<file path="config.mk">
export PLATFORM = asap7
export DESIGN_NAME = muldiv_controller
export DESIGN_NICKNAME = d
export VERILOG_FILES = /design/src/rtl/muldiv_controller.sv
export SDC_FILE = /design/constraint.sdc
export NUM_CORES = 1
export LEC_CHECK = 0
export ABC_CLOCK_PERIOD_IN_PS = 725
export BUFFER_PORTS_ARGS = -buffer_cell BUFx2_ASAP7_75t_R
export CORE_UTILIZATION = 50
export CORNER = WC
export CTS_CLUSTER_DIAMETER = 5
export DETAILED_ROUTE_END_ITERATION = 16
export PLACE_DENSITY = 0.77
export SYNTH_ARGS = -nofsm -noshare
export SYNTH_HDL_FRONTEND = slang
export SYNTH_SLANG_ARGS = --single-unit
</file>
<file path="constraint.sdc">
# times in ps, capacitances in fF
create_clock -name md_i_clk -period 725 [get_ports md_i_clk]
set_clock_uncertainty 15 [all_clocks]
set_input_delay 36.25 -clock md_i_clk [delete_from_list [all_inputs] [get_ports md_i_clk]]
set_output_delay 36.25 -clock md_i_clk [all_outputs]
set_load 0.5 [all_outputs]
</file>
<file path="src/rtl/muldiv_controller.sv">
// muldiv_controller: iterative multiply/divide sequencer that owns the HI/LO
// registers. It runs MULT/MULTU as a 32-step shift-add multiply and DIV/DIVU
// as a 32-step restoring divide, then applies the sign fix in a final FIX cycle.
// MTHI/MTLO write HI/LO directly from idle.
// Optional feature: define MULDIV_EARLY_OUT_EN so a multiply finishes as soon
// as the remaining multiplier bits are all zero.
module muldiv_controller #(
  parameter int DWIDTH      = 32,
  parameter int FUNCT_WIDTH = 6
) (
  input  logic                   md_i_clk,
  input  logic                   md_i_rst,
  input  logic                   md_i_start,
  input  logic [FUNCT_WIDTH-1:0] md_i_funct,
  input  logic [DWIDTH-1:0]      md_i_rs,
  input  logic [DWIDTH-1:0]      md_i_rt,
  input  logic                   md_i_mf_req,
  input  logic                   md_i_flush,
  output logic                   md_o_busy,
  output logic                   md_o_stall,
  output logic                   md_o_done,
  output logic [DWIDTH-1:0]      md_o_hi,
  output logic [DWIDTH-1:0]      md_o_lo
);

  localparam int AW = 2 * DWIDTH;
  localparam int CW = $clog2(DWIDTH) + 1;
  localparam logic [CW-1:0] CNT_LOAD = CW'(DWIDTH);
  localparam logic [CW-1:0] CNT_ONE  = CW'(1);

  localparam logic [FUNCT_WIDTH-1:0] F_MULT  = FUNCT_WIDTH'('h18);
  localparam logic [FUNCT_WIDTH-1:0] F_MULTU = FUNCT_WIDTH'('h19);
  localparam logic [FUNCT_WIDTH-1:0] F_DIV   = FUNCT_WIDTH'('h1A);
  localparam logic [FUNCT_WIDTH-1:0] F_DIVU  = FUNCT_WIDTH'('h1B);
  localparam logic [FUNCT_WIDTH-1:0] F_MTHI  = FUNCT_WIDTH'('h11);
  localparam logic [FUNCT_WIDTH-1:0] F_MTLO  = FUNCT_WIDTH'('h13);

  localparam logic [1:0] S_IDLE = 2'd0;
  localparam logic [1:0] S_MUL  = 2'd1;
  localparam logic [1:0] S_DIV  = 2'd2;
  localparam logic [1:0] S_FIX  = 2'd3;

  // Two's-complement negation of a single-width word.
  function automatic logic [DWIDTH-1:0] neg_w(input logic [DWIDTH-1:0] v);
    return ~v + DWIDTH'(1);
  endfunction

  // Two's-complement negation of a double-width product.
  function automatic logic [AW-1:0] neg_d(input logic [AW-1:0] v);
    return ~v + AW'(1);
  endfunction

  // Magnitude of an operand; unsigned ops pass the raw value through.
  function automatic logic [DWIDTH-1:0] mag(input logic signed [DWIDTH-1:0] v,
                                            input logic sgn);
    return (sgn && (v < 0)) ? neg_w(v) : v;
  endfunction

  // Control state
  logic [1:0]        state;
  logic [CW-1:0]     cnt;
  logic              done_q;
  logic              op_div;
  logic              sign_q;
  logic              sign_r;
  logic              div_zero;

  // Datapath state
  logic [AW-1:0]     acc;      // multiply: partial product; divide: {rem, quo}
  logic [DWIDTH-1:0] op_a;     // multiplicand magnitude or divisor magnitude
  logic [DWIDTH-1:0] op_b;     // remaining multiplier bits
  logic [DWIDTH-1:0] rs_raw;   // dividend as issued, returned on divide by zero
  logic [DWIDTH-1:0] hi_q;
  logic [DWIDTH-1:0] lo_q;

  // Operand views and decode
  logic signed [DWIDTH-1:0] rs_s;
  logic signed [DWIDTH-1:0] rt_s;
  logic is_mul, is_dv, is_sgn, is_mthi, is_mtlo;

  assign rs_s = md_i_rs;
  assign rt_s = md_i_rt;

  // Decode the issued funct code into operation class and signedness.
  always_comb begin
    is_mul  = (md_i_funct == F_MULT) || (md_i_funct == F_MULTU);
    is_dv   = (md_i_funct == F_DIV)  || (md_i_funct == F_DIVU);
    is_sgn  = (md_i_funct == F_MULT) || (md_i_funct == F_DIV);
    is_mthi = (md_i_funct == F_MTHI);
    is_mtlo = (md_i_funct == F_MTLO);
  end

  // Per-step arithmetic for both iterative engines
  logic [DWIDTH:0]          mul_add;
  logic [AW-1:0]            mul_step;
  logic [AW-1:0]            mul_acc_nx;
  logic                     mul_last;
  logic                     mul_early;
  logic [DWIDTH:0]          rem_sh;
  logic signed [DWIDTH+1:0] trial;
  logic                     div_ok;
  logic [AW-1:0]            div_step;

  // One shift-add multiply step and one restoring-divide step from current state.
  always_comb begin
    mul_add  = op_b[0] ? ({1'b0, acc[AW-1:DWIDTH]} + {1'b0, op_a})
                       : {1'b0, acc[AW-1:DWIDTH]};
    mul_step = {mul_add, acc[DWIDTH-1:1]};
    mul_last = (cnt == CNT_ONE);
`ifdef MULDIV_EARLY_OUT_EN
    // Once the unconsumed multiplier bits are all zero, the remaining steps
    // only shift, so collapse them into a single barrel shift.
    mul_early  = (op_b[DWIDTH-1:1] == '0) && !mul_last;
    mul_acc_nx = mul_early ? (mul_step >> (cnt - CNT_ONE)) : mul_step;
`else
    mul_early  = 1'b0;
    mul_acc_nx = mul_step;
`endif
    rem_sh   = {acc[AW-1:DWIDTH], acc[DWIDTH-1]};
    trial    = $signed({1'b0, rem_sh} - {2'b00, op_a});
    div_ok   = (trial >= 0);
    div_step = div_ok ? {trial[DWIDTH-1:0], acc[DWIDTH-2:0], 1'b1}
                      : {rem_sh[DWIDTH-1:0], acc[DWIDTH-2:0], 1'b0};
  end

  // Sign-corrected results presented in the FIX cycle
  logic [AW-1:0]     fix_prod;
  logic [DWIDTH-1:0] fix_quo;
  logic [DWIDTH-1:0] fix_rem;

  // Apply the latched sign flags to the unsigned engine results.
  always_comb begin
    fix_prod = sign_q ? neg_d(acc) : acc;
    fix_quo  = sign_q ? neg_w(acc[DWIDTH-1:0]) : acc[DWIDTH-1:0];
    fix_rem  = sign_r ? neg_w(acc[AW-1:DWIDTH]) : acc[AW-1:DWIDTH];
  end

  // Sequencer: issue, iterate, fix up and write HI/LO; flush and reset abort.
  always_ff @(posedge md_i_clk) begin
    if (!md_i_rst) begin
      state    <= S_IDLE;
      cnt      <= '0;
      done_q   <= 1'b0;
      op_div   <= 1'b0;
      sign_q   <= 1'b0;
      sign_r   <= 1'b0;
      div_zero <= 1'b0;
      acc      <= '0;
      op_a     <= '0;
      op_b     <= '0;
      rs_raw   <= '0;
      hi_q     <= '0;
      lo_q     <= '0;
    end else begin
      done_q <= 1'b0;
      case (state)
        S_IDLE: begin
          if (md_i_start && !md_i_flush) begin
            if (is_mul) begin
              state    <= S_MUL;
              cnt      <= CNT_LOAD;
              op_div   <= 1'b0;
              acc      <= '0;
              op_a     <= mag(rs_s, is_sgn);
              op_b     <= mag(rt_s, is_sgn);
              sign_q   <= is_sgn && (md_i_rs[DWIDTH-1] ^ md_i_rt[DWIDTH-1]);
              sign_r   <= 1'b0;
              div_zero <= 1'b0;
            end else if (is_dv) begin
              state    <= S_DIV;
              cnt      <= CNT_LOAD;
              op_div   <= 1'b1;
              acc      <= {{DWIDTH{1'b0}}, mag(rs_s, is_sgn)};
              op_a     <= mag(rt_s, is_sgn);
              op_b     <= '0;
              rs_raw   <= md_i_rs;
              sign_q   <= is_sgn && (md_i_rs[DWIDTH-1] ^ md_i_rt[DWIDTH-1]);
              sign_r   <= is_sgn && md_i_rs[DWIDTH-1];
              div_zero <= (md_i_rt == '0);
            end else if (is_mthi) begin
              hi_q <= md_i_rs;
            end else if (is_mtlo) begin
              lo_q <= md_i_rs;
            end
          end
        end
        S_MUL: begin
          if (md_i_flush) begin
            state <= S_IDLE;
          end else begin
            acc  <= mul_acc_nx;
            op_b <= op_b >> 1;
            cnt  <= mul_early ? '0 : (cnt - CNT_ONE);
            if (mul_last || mul_early) state <= S_FIX;
          end
        end
        S_DIV: begin
          if (md_i_flush) begin
            state <= S_IDLE;
          end else begin
            acc <= div_step;
            cnt <= cnt - CNT_ONE;
            if (mul_last) state <= S_FIX;
          end
        end
        S_FIX: begin
          state <= S_IDLE;
          if (!md_i_flush) begin
            done_q <= 1'b1;
            if (op_div) begin
              if (div_zero) begin
                hi_q <= rs_raw;
                lo_q <= '1;
              end else begin
                hi_q <= fix_rem;
                lo_q <= fix_quo;
              end
            end else begin
              hi_q <= fix_prod[AW-1:DWIDTH];
              lo_q <= fix_prod[DWIDTH-1:0];
            end
          end
        end
        default: state <= S_IDLE;
      endcase
    end
  end

  assign md_o_busy  = (state != S_IDLE);
  assign md_o_stall = md_o_busy && (md_i_start || md_i_mf_req);
  assign md_o_done  = done_q;
  assign md_o_hi    = hi_q;
  assign md_o_lo    = lo_q;

endmodule

</file>
Word-level counts from Yosys, hierarchy flattened
Index checks and enable logic that the tools add are counted.

operators by class
  reduce and logical (&&, ||, !) cells = 28
  mux-type cells = 57
  eq/ne operators = 22
  bitwise logic cells = 7
  $lt $le $gt $ge = 3
  add/subtract/negate cells = 8

operators by type and width
  cell                   number
  $mux 32                25
  $mux 64                7
  $pmux 32 s2            3
  $pmux 64 s3            1
  $add 32x1->32 const B  4
  $not 32->32            4
  $add 64x1->64 const B  1
  $lt 32x1->1 const B    2
  $not 64->64            1
  $eq 6x5->1 const B     6
  $ge 34x1->1 const B    1
  $sub 33x32->34         1
  $add 32x32->33         1
  $mux 33                1
  $logic_not 32->1       1
  $mux 6                 4
  $ne 2x2->1 const B     10
  $pmux 6 s2             1
  $reduce_and 4->1       3
  $mux 2                 5
  $mux 1                 9
  $reduce_bool 2->1      4
  $reduce_and 7->1       1
  $eq 6x1->1 const B     1
  other kinds (18)       28

storage, ports and cells
  bits in registers = 237
  logic and storage cells = 138
  output and inout bits = 67

Depth between registers and ports, before layout
Gate-level depths: netlist (run 1).

  depth after elaboration = 8
  depth in mapped cells = 13

Worst setup path before layout (run 1)
OpenSTA, ideal clock, no wires.

  path kind = register to register
  start = register acc[32]
  end = register acc[55]
  path slack = 11.7 ps
  path buffers = 1
  cell stages (with the launch flop) = 14
  required time = 700.8 ps
  arrival = 689.1 ps
  library setup time = 9.2 ps
  clock period less this slack = 713.3 ps
  path through = DFFHQNx1 -> BUFx2 -> NOR2x1 -> FAx1 -> MAJx2 -> MAJx2 -> OA211x2 -> OA211x2 -> OA21x2 -> XNOR2x2 -> OR3x1 -> AO32x1 -> OA211x2 -> AO21x1

between the ends
  cells in the longest elaborated chain, start to end = 5
  elaborated cells on any way between the ends = 8
  classes of those cells = add/sub: 2; order compare: 1; mux: 5

RTL lines
  item                    RTL line  RTL
  start, declared         69        logic [AW-1:0] acc;
  start signal, assigned  173       acc <= {{DWIDTH{1'b0}}, mag(rs_s, is_sgn)};
  start signal, assigned  191       acc <= mul_acc_nx;
  start signal, assigned  201       acc <= div_step;
  $sub 33x32->34          120       trial = $signed({1'b0, rem_sh} - {2'b00, op_a});
  $ge 34x1->1             121       div_ok = (trial >= 0);
  $mux 64                 122       div_step = div_ok ? {trial[DWIDTH-1:0], acc[DWIDTH-2:0], 1'b1}
  $mux 64                 198       if (md_i_flush) begin
  $pmux 64 s3 (*)         156       case (state)

Mark *: on every way between the ends. The rest lies on a longest branch, timed or not. The select of a mux whose other input is x is not followed.
A chain may end at the register's enable or synchronous reset.

Final worst setup path (run 1)
  start = register acc[32]
  end = register acc[59]

The elaborated chain is that of the path after synthesis.

==> results of run 1 <==
[cell families (layout without fill, tap and decap cells)]
family	after synthesis	after routing	synth area share [%]
DFF	237	237	20.98
xor gates and xnor gates	252	252	12.27
buffers and inverters	500	696	9.559
and+or+nand+nor	806	806	22.33
AOI/OAI and AO/OA	924	924	33.35
adders and majority gates	37	37	1.518
[worst paths after layout]
kind	start	endpoint	slack (ps)	cells after the start
worst min register to register	op_b[7]	op_b[7]	69	1
worst max register to register	acc[32]	acc[59]	8	12
worst max-delay path	acc[32]	acc[59]	8	12
worst min-delay path	md_i_funct[5]	state[0]	5	5
[area by class of cell]
type                            count  share of cell area, %
Inverter                          176                  2.131
Sequential cell                   237                  19.02
Clock inverter                     21                 0.9051
Tap cell                          236                  1.890
Timing Repair Buffer              446                  9.199
Multi-Input combinational cell   2019                  62.87
Clock buffer                       53                  3.989
[routing by layer]
metal	wire length, um	global-route usage, %	up-vias
M6	18	0.04867	6
M4	1716	5.763	406
M7	23	0.3144	-
M2	3013	32.73	15580
M1	-	-	10190
M5	428	4.408	24
M3	4809	30.56	2933
[repair_timing]
action                     CTS  global route
setup endpoints to repair    0             5
hold endpoints to repair   163             0
setup buffers                0             1
hold buffers               120             0
resized for setup            0             2
[per-stage QoR]
step	worst slack (ps)	power (uW)	util, %
floorplan	11.72	487.5	-
global placement	31.31	524.3	51.93
detailed placement	25.62	526.2	51.93
CTS	18.08	1054	56.02
global route	0.7188	1076	56.04
finish	7.765	1060	56.04
[tightest hold or removal path: stages]
cell and delay (ps):
BUFx2 21, OR4x1 38, OR2x2 39, OA21x2 31, AOI211x1 13
[synth_stat cells (all sizes together) (22+ instances only)]
cell type | n | area share (%)
AOI211 | 22 | 1.2
MAJ | 35 | 1.4
NOR2 | 92 | 2.4
OAI21 | 69 | 2.4
BUF | 324 | 7.2
AO221 | 33 | 1.5
DFFHQN | 237 | 21
OA211 | 134 | 4.7
AND2 | 163 | 4.3
OA21 | 165 | 5.1
NAND2 | 124 | 3.3
AO32 | 40 | 1.4
OR4 | 29 | 0.90
AOI21 | 46 | 1.6
AO22 | 22 | 0.88
AO21 | 244 | 6.5
AND4 | 56 | 1.7
AND3 | 116 | 3.1
XOR2 | 57 | 2.8
OA222 | 65 | 3.5
XNOR2 | 195 | 9.5
INV | 176 | 2.3
OR3 | 122 | 3.2
OAI22 | 24 | 1.1
OR2 | 69 | 1.8
[registers in the layout, summed over array words and instances, names as in the netlist]
signal / count
state: 2
op_b: 32
sign_r: 1
rs_raw: 32
div_zero: 1
sign_q: 1
acc: 64
op_a: 32
cnt: 6
md_o_lo: 32
md_o_done: 1
op_div: 1
md_o_hi: 32
[where the power goes]
| part | total (uW) | leakage [uW] | switching, uW | internal (uW) |
|---|---|---|---|---|
| clock | 527 | 0.353 | 181 | 345 |
| combinational | 215 | 4.60 | 109 | 102 |
| sequential | 318 | 0.600 | 4.19 | 313 |
| total | 1060 | 5.55 | 294 | 760 |
==> run_results.csv, run 1 <==
group,metric,value,unit
logic_synthesis,yosysWarningCount,1,
worst_setup_path,cp_slowest_stage_delay,95,ps
floorplanning,die_w,27.67,um
timing,hold_viol,0,
clock_tree,cts-root-buf,"BUFx8",
routing,via_per_inst,9.142,
clock_tree,cts_max_level,2,
floorplanning,dieArea,765.6,um2
clock_tree,clk_latency,140,ps
finish,fill_cells,3132,
outcome,status,"finished, final reports clean",
worst_setup_path,crit_path_cell_trace,"NOR2x1 > FAx1 > MAJx2 > MAJx2 > OA211x2 > OAI21x1 > AO21x1 > AO21x1 > XNOR2x2 > OR3x1 > AND4x1 > AO221x1",
placement,place_inst,2993,
placement,placed_cell_area,337.4,um2
clock_tree,clkSlewWorstSetupHoldPaths,17,ps
worst_setup_path,cp_slowest_cell,"DFFHQNx1",
global_route,grt_first_pass_wirelength,14560,um
logic_synthesis,syn_area,329.5,um2
logic_synthesis,yosys.cell_types.count,42,
logic_synthesis,seq_area_frac_synth,20.98,%
finish,seq_area,69.24,um2
global_route,overflow,0,
finish,antenna_cells,0,
finish,nNetsFinal,2997,
timing,slew_headroom,16.87,%
worst_setup_path,startpoint_type,"register",
finish,final_common_cell,"BUFx2",
timing,tightest_slew,266.0,ps
logic_synthesis,syn_inst,2756,
clock_tree,cts_made_buffers,40,
power_and_ir_drop,powerDensity,2911,nW/um2
finish,final_cell_mix,"BUFx2 (423), AO21x1 (243), DFFHQNx1 (230)",
floorplanning,start_util,50.71,%
clock_tree,clkSinkCount,237,
routing,vias,29140,
min_path,hold_path_class,"input pin to register",
timing,tns,0,ps
finish,fin_cells,3188,
timing,timing.hold.ws,4.572,ps
worst_setup_path,path_buf_inv,0,
finish,multi_input_area,228.9,um2
worst_setup_path,crit_fanout,5,
worst_setup_path,cp-end-kind,"register",
floorplanning,dieHeight,27.67,um
routing,drt-initial-drc-count,887,
finish,fin_area,364.0,um2
routing,routedWlPerCell,3.140,um
routing,drc,0,
floorplanning,io_pins,142,
power_and_ir_drop,p_leak,5.555,uW
timing,setup_violations,0,
timing,slew_violations,0,
global_route,grt_pass1_vias,25390,
timing,fin_crit,717.2,ps
logic_synthesis,syn_avg_cell_area,0.1195,um2
power_and_ir_drop,peakVddDrop,1.506,mV
clock_tree,cts_buffer_depth,3,
routing,drt_pass1_iterations,4,
worst_setup_path,cp.required,829,ps
placement,routabilityCongestion,0.6502,
logic_synthesis,ys.flop_type,"DFFHQNx1",
clock_tree,cts_tree,"done",
floorplanning,num_rows,94,
logic_synthesis,synthArstFlopShare,0,%
placement,hpwl,7480,um
worst_setup_path,worstPathArrival,821,ps
finish,syn_to_final_growth,10.50,%
worst_setup_path,crit_type,"register to register",
logic_synthesis,syn_nets,2833,
finish,drive_gt1_share,49.73,%
placement,port_buffers,141,
floorplanning,coreArea,649.6,um2
timing,min_period_over_period,98.93,%
logic_synthesis,yosys_register_bits,237,
timing,fmax,1394,MHz
global_route,grt_util_all_layers,15.12,%
job,drv_cap,0,
timing,rsz0062_at_grt,"false",
routing,totalWireLength,10010,um
worst_setup_path,cp_top_family,"compound AO/OA/AOI/OAI gates",
global_route,grt_max_degree,72,
routing,antenna_left,0,
No activity file was read; power rests on OpenSTA's default activity.
==> run 2: changes to the inputs <==
--- a/config.mk
+++ b/config.mk
@@ -5,13 +5,13 @@
 export SDC_FILE = /design/constraint.sdc
 export NUM_CORES = 1
 export LEC_CHECK = 0
-export ABC_CLOCK_PERIOD_IN_PS = 725
+export ABC_CLOCK_PERIOD_IN_PS = 691
 export BUFFER_PORTS_ARGS = -buffer_cell BUFx2_ASAP7_75t_R
 export CORE_UTILIZATION = 50
 export CORNER = WC
 export CTS_CLUSTER_DIAMETER = 5
 export DETAILED_ROUTE_END_ITERATION = 16
-export PLACE_DENSITY = 0.77
+export PLACE_DENSITY = 0.74
 export SYNTH_ARGS = -nofsm -noshare
 export SYNTH_HDL_FRONTEND = slang
 export SYNTH_SLANG_ARGS = --single-unit
==> constraint.sdc (replaced) <==
# times in ps, capacitances in fF
create_clock -name md_i_clk -period 691 [get_ports md_i_clk]
set_clock_uncertainty 15 [all_clocks]
set_input_delay 34.55 -clock md_i_clk [delete_from_list [all_inputs] [get_ports md_i_clk]]
set_output_delay 34.55 -clock md_i_clk [all_outputs]
set_load 0.5 [all_outputs]
==> run_results.csv, run 2 (synthesized netlist as in run 1, its figures left out) <==
group,metric,value,unit
worst_setup_path,cp-end-kind,"register",
routing,drc,0,
worst_setup_path,crit_fanout,4,
timing,rsz0062_at_grt,"true",
worst_setup_path,crit_type,"register to register",
clock_tree,clkSinkCount,237,
routing,vias,29090,
worst_setup_path,worst-r2r-cell-count,13,
timing,fin_ws,4.002,ps
clock_tree,cts_buffer_depth,3,
finish,final_common_cell,"BUFx2",
floorplanning,coreArea,649.6,um2
global_route,grt_max_degree,72,
power_and_ir_drop,powerDensity,3124,nW/um2
finish,largest_reg_flops,64,
timing,fin_crit,687.0,ps
routing,antenna_left,0,
finish,nNetsFinal,3054,
finish,multi_input_area,228.9,um2
min_path,hold_path_depth,4,
job,drv_cap,0,
worst_setup_path,worstSetupStartpoint,"op_a[0]",
routing,via_per_inst,8.958,
global_route,grt_util_all_layers,15.10,%
finish,fin_area,371.3,um2
timing,tns,0,ps
floorplanning,start_util,50.71,%
min_path,hold_path_class,"input pin to register",
floorplanning,dieArea,765.6,um2
routing,wl_m3,4776,um
outcome,status,"finished, final reports clean",
global_route,grt_first_pass_wirelength,14530,um
finish,antenna_cells,0,
floorplanning,die_w,27.67,um
floorplanning,num_rows,94,
worst_setup_path,crit_path_cell_trace,"BUFx3 > NOR2x2 > FAx1 > MAJx2 > MAJx2 > OA211x2 > OA211x2 > OA21x2 > XNOR2x2 > OR3x1 > AO32x1 > OA211x2 > AO21x1",
clock_tree,clkSlewWorstSetupHoldPaths,17,ps
worst_setup_path,worstPathArrival,793,ps
worst_setup_path,crit-reg2reg-launch,"op_a[0]",
placement,port_buffers,141,
routing,m4WireLength,1709,um
worst_setup_path,startpoint_type,"register",
worst_setup_path,cp.required,797,ps
power_and_ir_drop,p_seq_share,28.6,%
power_and_ir_drop,p_leak,5.706,uW
finish,final_cell_mix,"BUFx2 (461), AO21x1 (242), DFFHQNx1 (230)",
placement,hpwl,7473,um
timing,setup_violations,0,
power_and_ir_drop,swShare,27.38,%
timing,fmax,1456,MHz
timing,timing.hold.ws,5.129,ps
clock_tree,clk_latency,142,ps
worst_setup_path,cp_slowest_cell,"DFFHQNx1",
global_route,overflow,0,
power_and_ir_drop,p_int,836.7,uW
finish,drive_gt1_share,50.81,%
timing,tightest_slew,263.9,ps
routing,drt-initial-drc-count,897,
global_route,grt_pass1_vias,25490,
clock_tree,cts_made_buffers,42,
min_path,hp-start,"md_i_rt[28]",
power_and_ir_drop,peakVddDrop,1.947,mV
clock_tree,cts_max_level,2,
timing,slew_violations,0,
floorplanning,dieHeight,27.67,um
routing,drt_pass1_iterations,4,
worst_setup_path,rrSetupSlack,4,ps
finish,largest_register,"acc",
placement,routabilityCongestion,0.6532,
power_and_ir_drop,clock_power_share,51.5,%
clock_tree,cts_tree,"done",
finish,fin_cells,3247,
timing,slew_headroom,17.52,%
routing,totalWireLength,9985,um
timing,hold_viol,0,
routing,routedWlPerCell,3.075,um
floorplanning,io_pins,142,
power_and_ir_drop,switching_power,317.6,uW
finish,seq_area,69.24,um2
clock_tree,cts-root-buf,"BUFx8",
placement,place_inst,3037,
finish,fill_cells,3179,
placement,placed_cell_area,341.1,um2
power_and_ir_drop,p_comb_share,19.9,%
placement,dp_slack,6.293,ps
timing,min_period_over_period,99.42,%
worst_setup_path,cp_slowest_stage_delay,80,ps
finish,syn_to_final_growth,12.71,%
worst_setup_path,path_common_cell,"OA211x2",
routing,wl_m2,3050,um
-- run 2: changes by cell type in the layout (fill, tap and decap cells not counted), moves of 2 or more --
cell          before  now
BUFx2            423  461
BUFx3             14   23
BUFx6f             7   15
CKINVDCx5p33       3    7
BUFx16f           35   38
BUFx4f             2    4
BUFx5              6    4
INVx3              7    5
INVx6              3    1
-- run 2: final timing paths --
check / end
setup reg to reg: acc[55]
setup / recovery: acc[55]
hold reg to reg: op_b[5]
hold / removal: op_b[28]
-- run 2: power groups by stage --
| stage | combinational, uW | clock [uW] | sequential, uW |
|---|---|---|---|
| after floorplan | 172 | 0 | 339 |
| after global placement | 212 | 0 | 340 |
| after detailed placement | 213 | 0 | 341 |
| after CTS | 223 | 596 | 332 |
| after global routing | 236 | 611 | 332 |
| final | 231 | 597 | 332 |
-- run 2: timing repair --
item | in CTS | in global routing
resized for setup | 0 | 6
hold buffers | 124 | 0
setup buffers | 0 | 8
endpoints found under the hold margin | 145 | 0
setup endpoints to repair | 0 | 23
-- run 2: routing by layer --
layer	track usage, %	vias to the layer above	part of all wire, %
M7	0.05849	-	0.040
M6	0.08924	2	0.28
M5	4.183	32	4.2
M4	6.387	385	17
M3	30.48	2795	48
M2	32.45	15570	31
M1	-	10310	-
-- run 2: through the flow --
step | utilization, % | power [uW]
floorplan | - | 511.3
global placement | 52.51 | 552.4
detailed placement | 52.51 | 554.0
CTS | 57.04 | 1151
global route | 57.16 | 1179
finish | 57.16 | 1160
-- run 2: cell type report --
cell class	count	share of cell area, %
clock buffer	57	4.311
clock inverter	21	1.170
inverter	176	2.093
tap	236	1.853
sequential	237	18.65
timing repair buffer	501	10.27
multi-input combinational	2019	61.66
-- run 2: worst max-delay path, delay by kind of cell (launching register included) --
family | cells | cell delay (ps)
AOI/OAI and AO/OA | 6 | 298
buffers and inverters | 1 | 38
adders and majority gates | 3 | 131
xor gates and xnor gates | 1 | 43
and+or+nand+nor | 2 | 62
DFF | 1 | 80
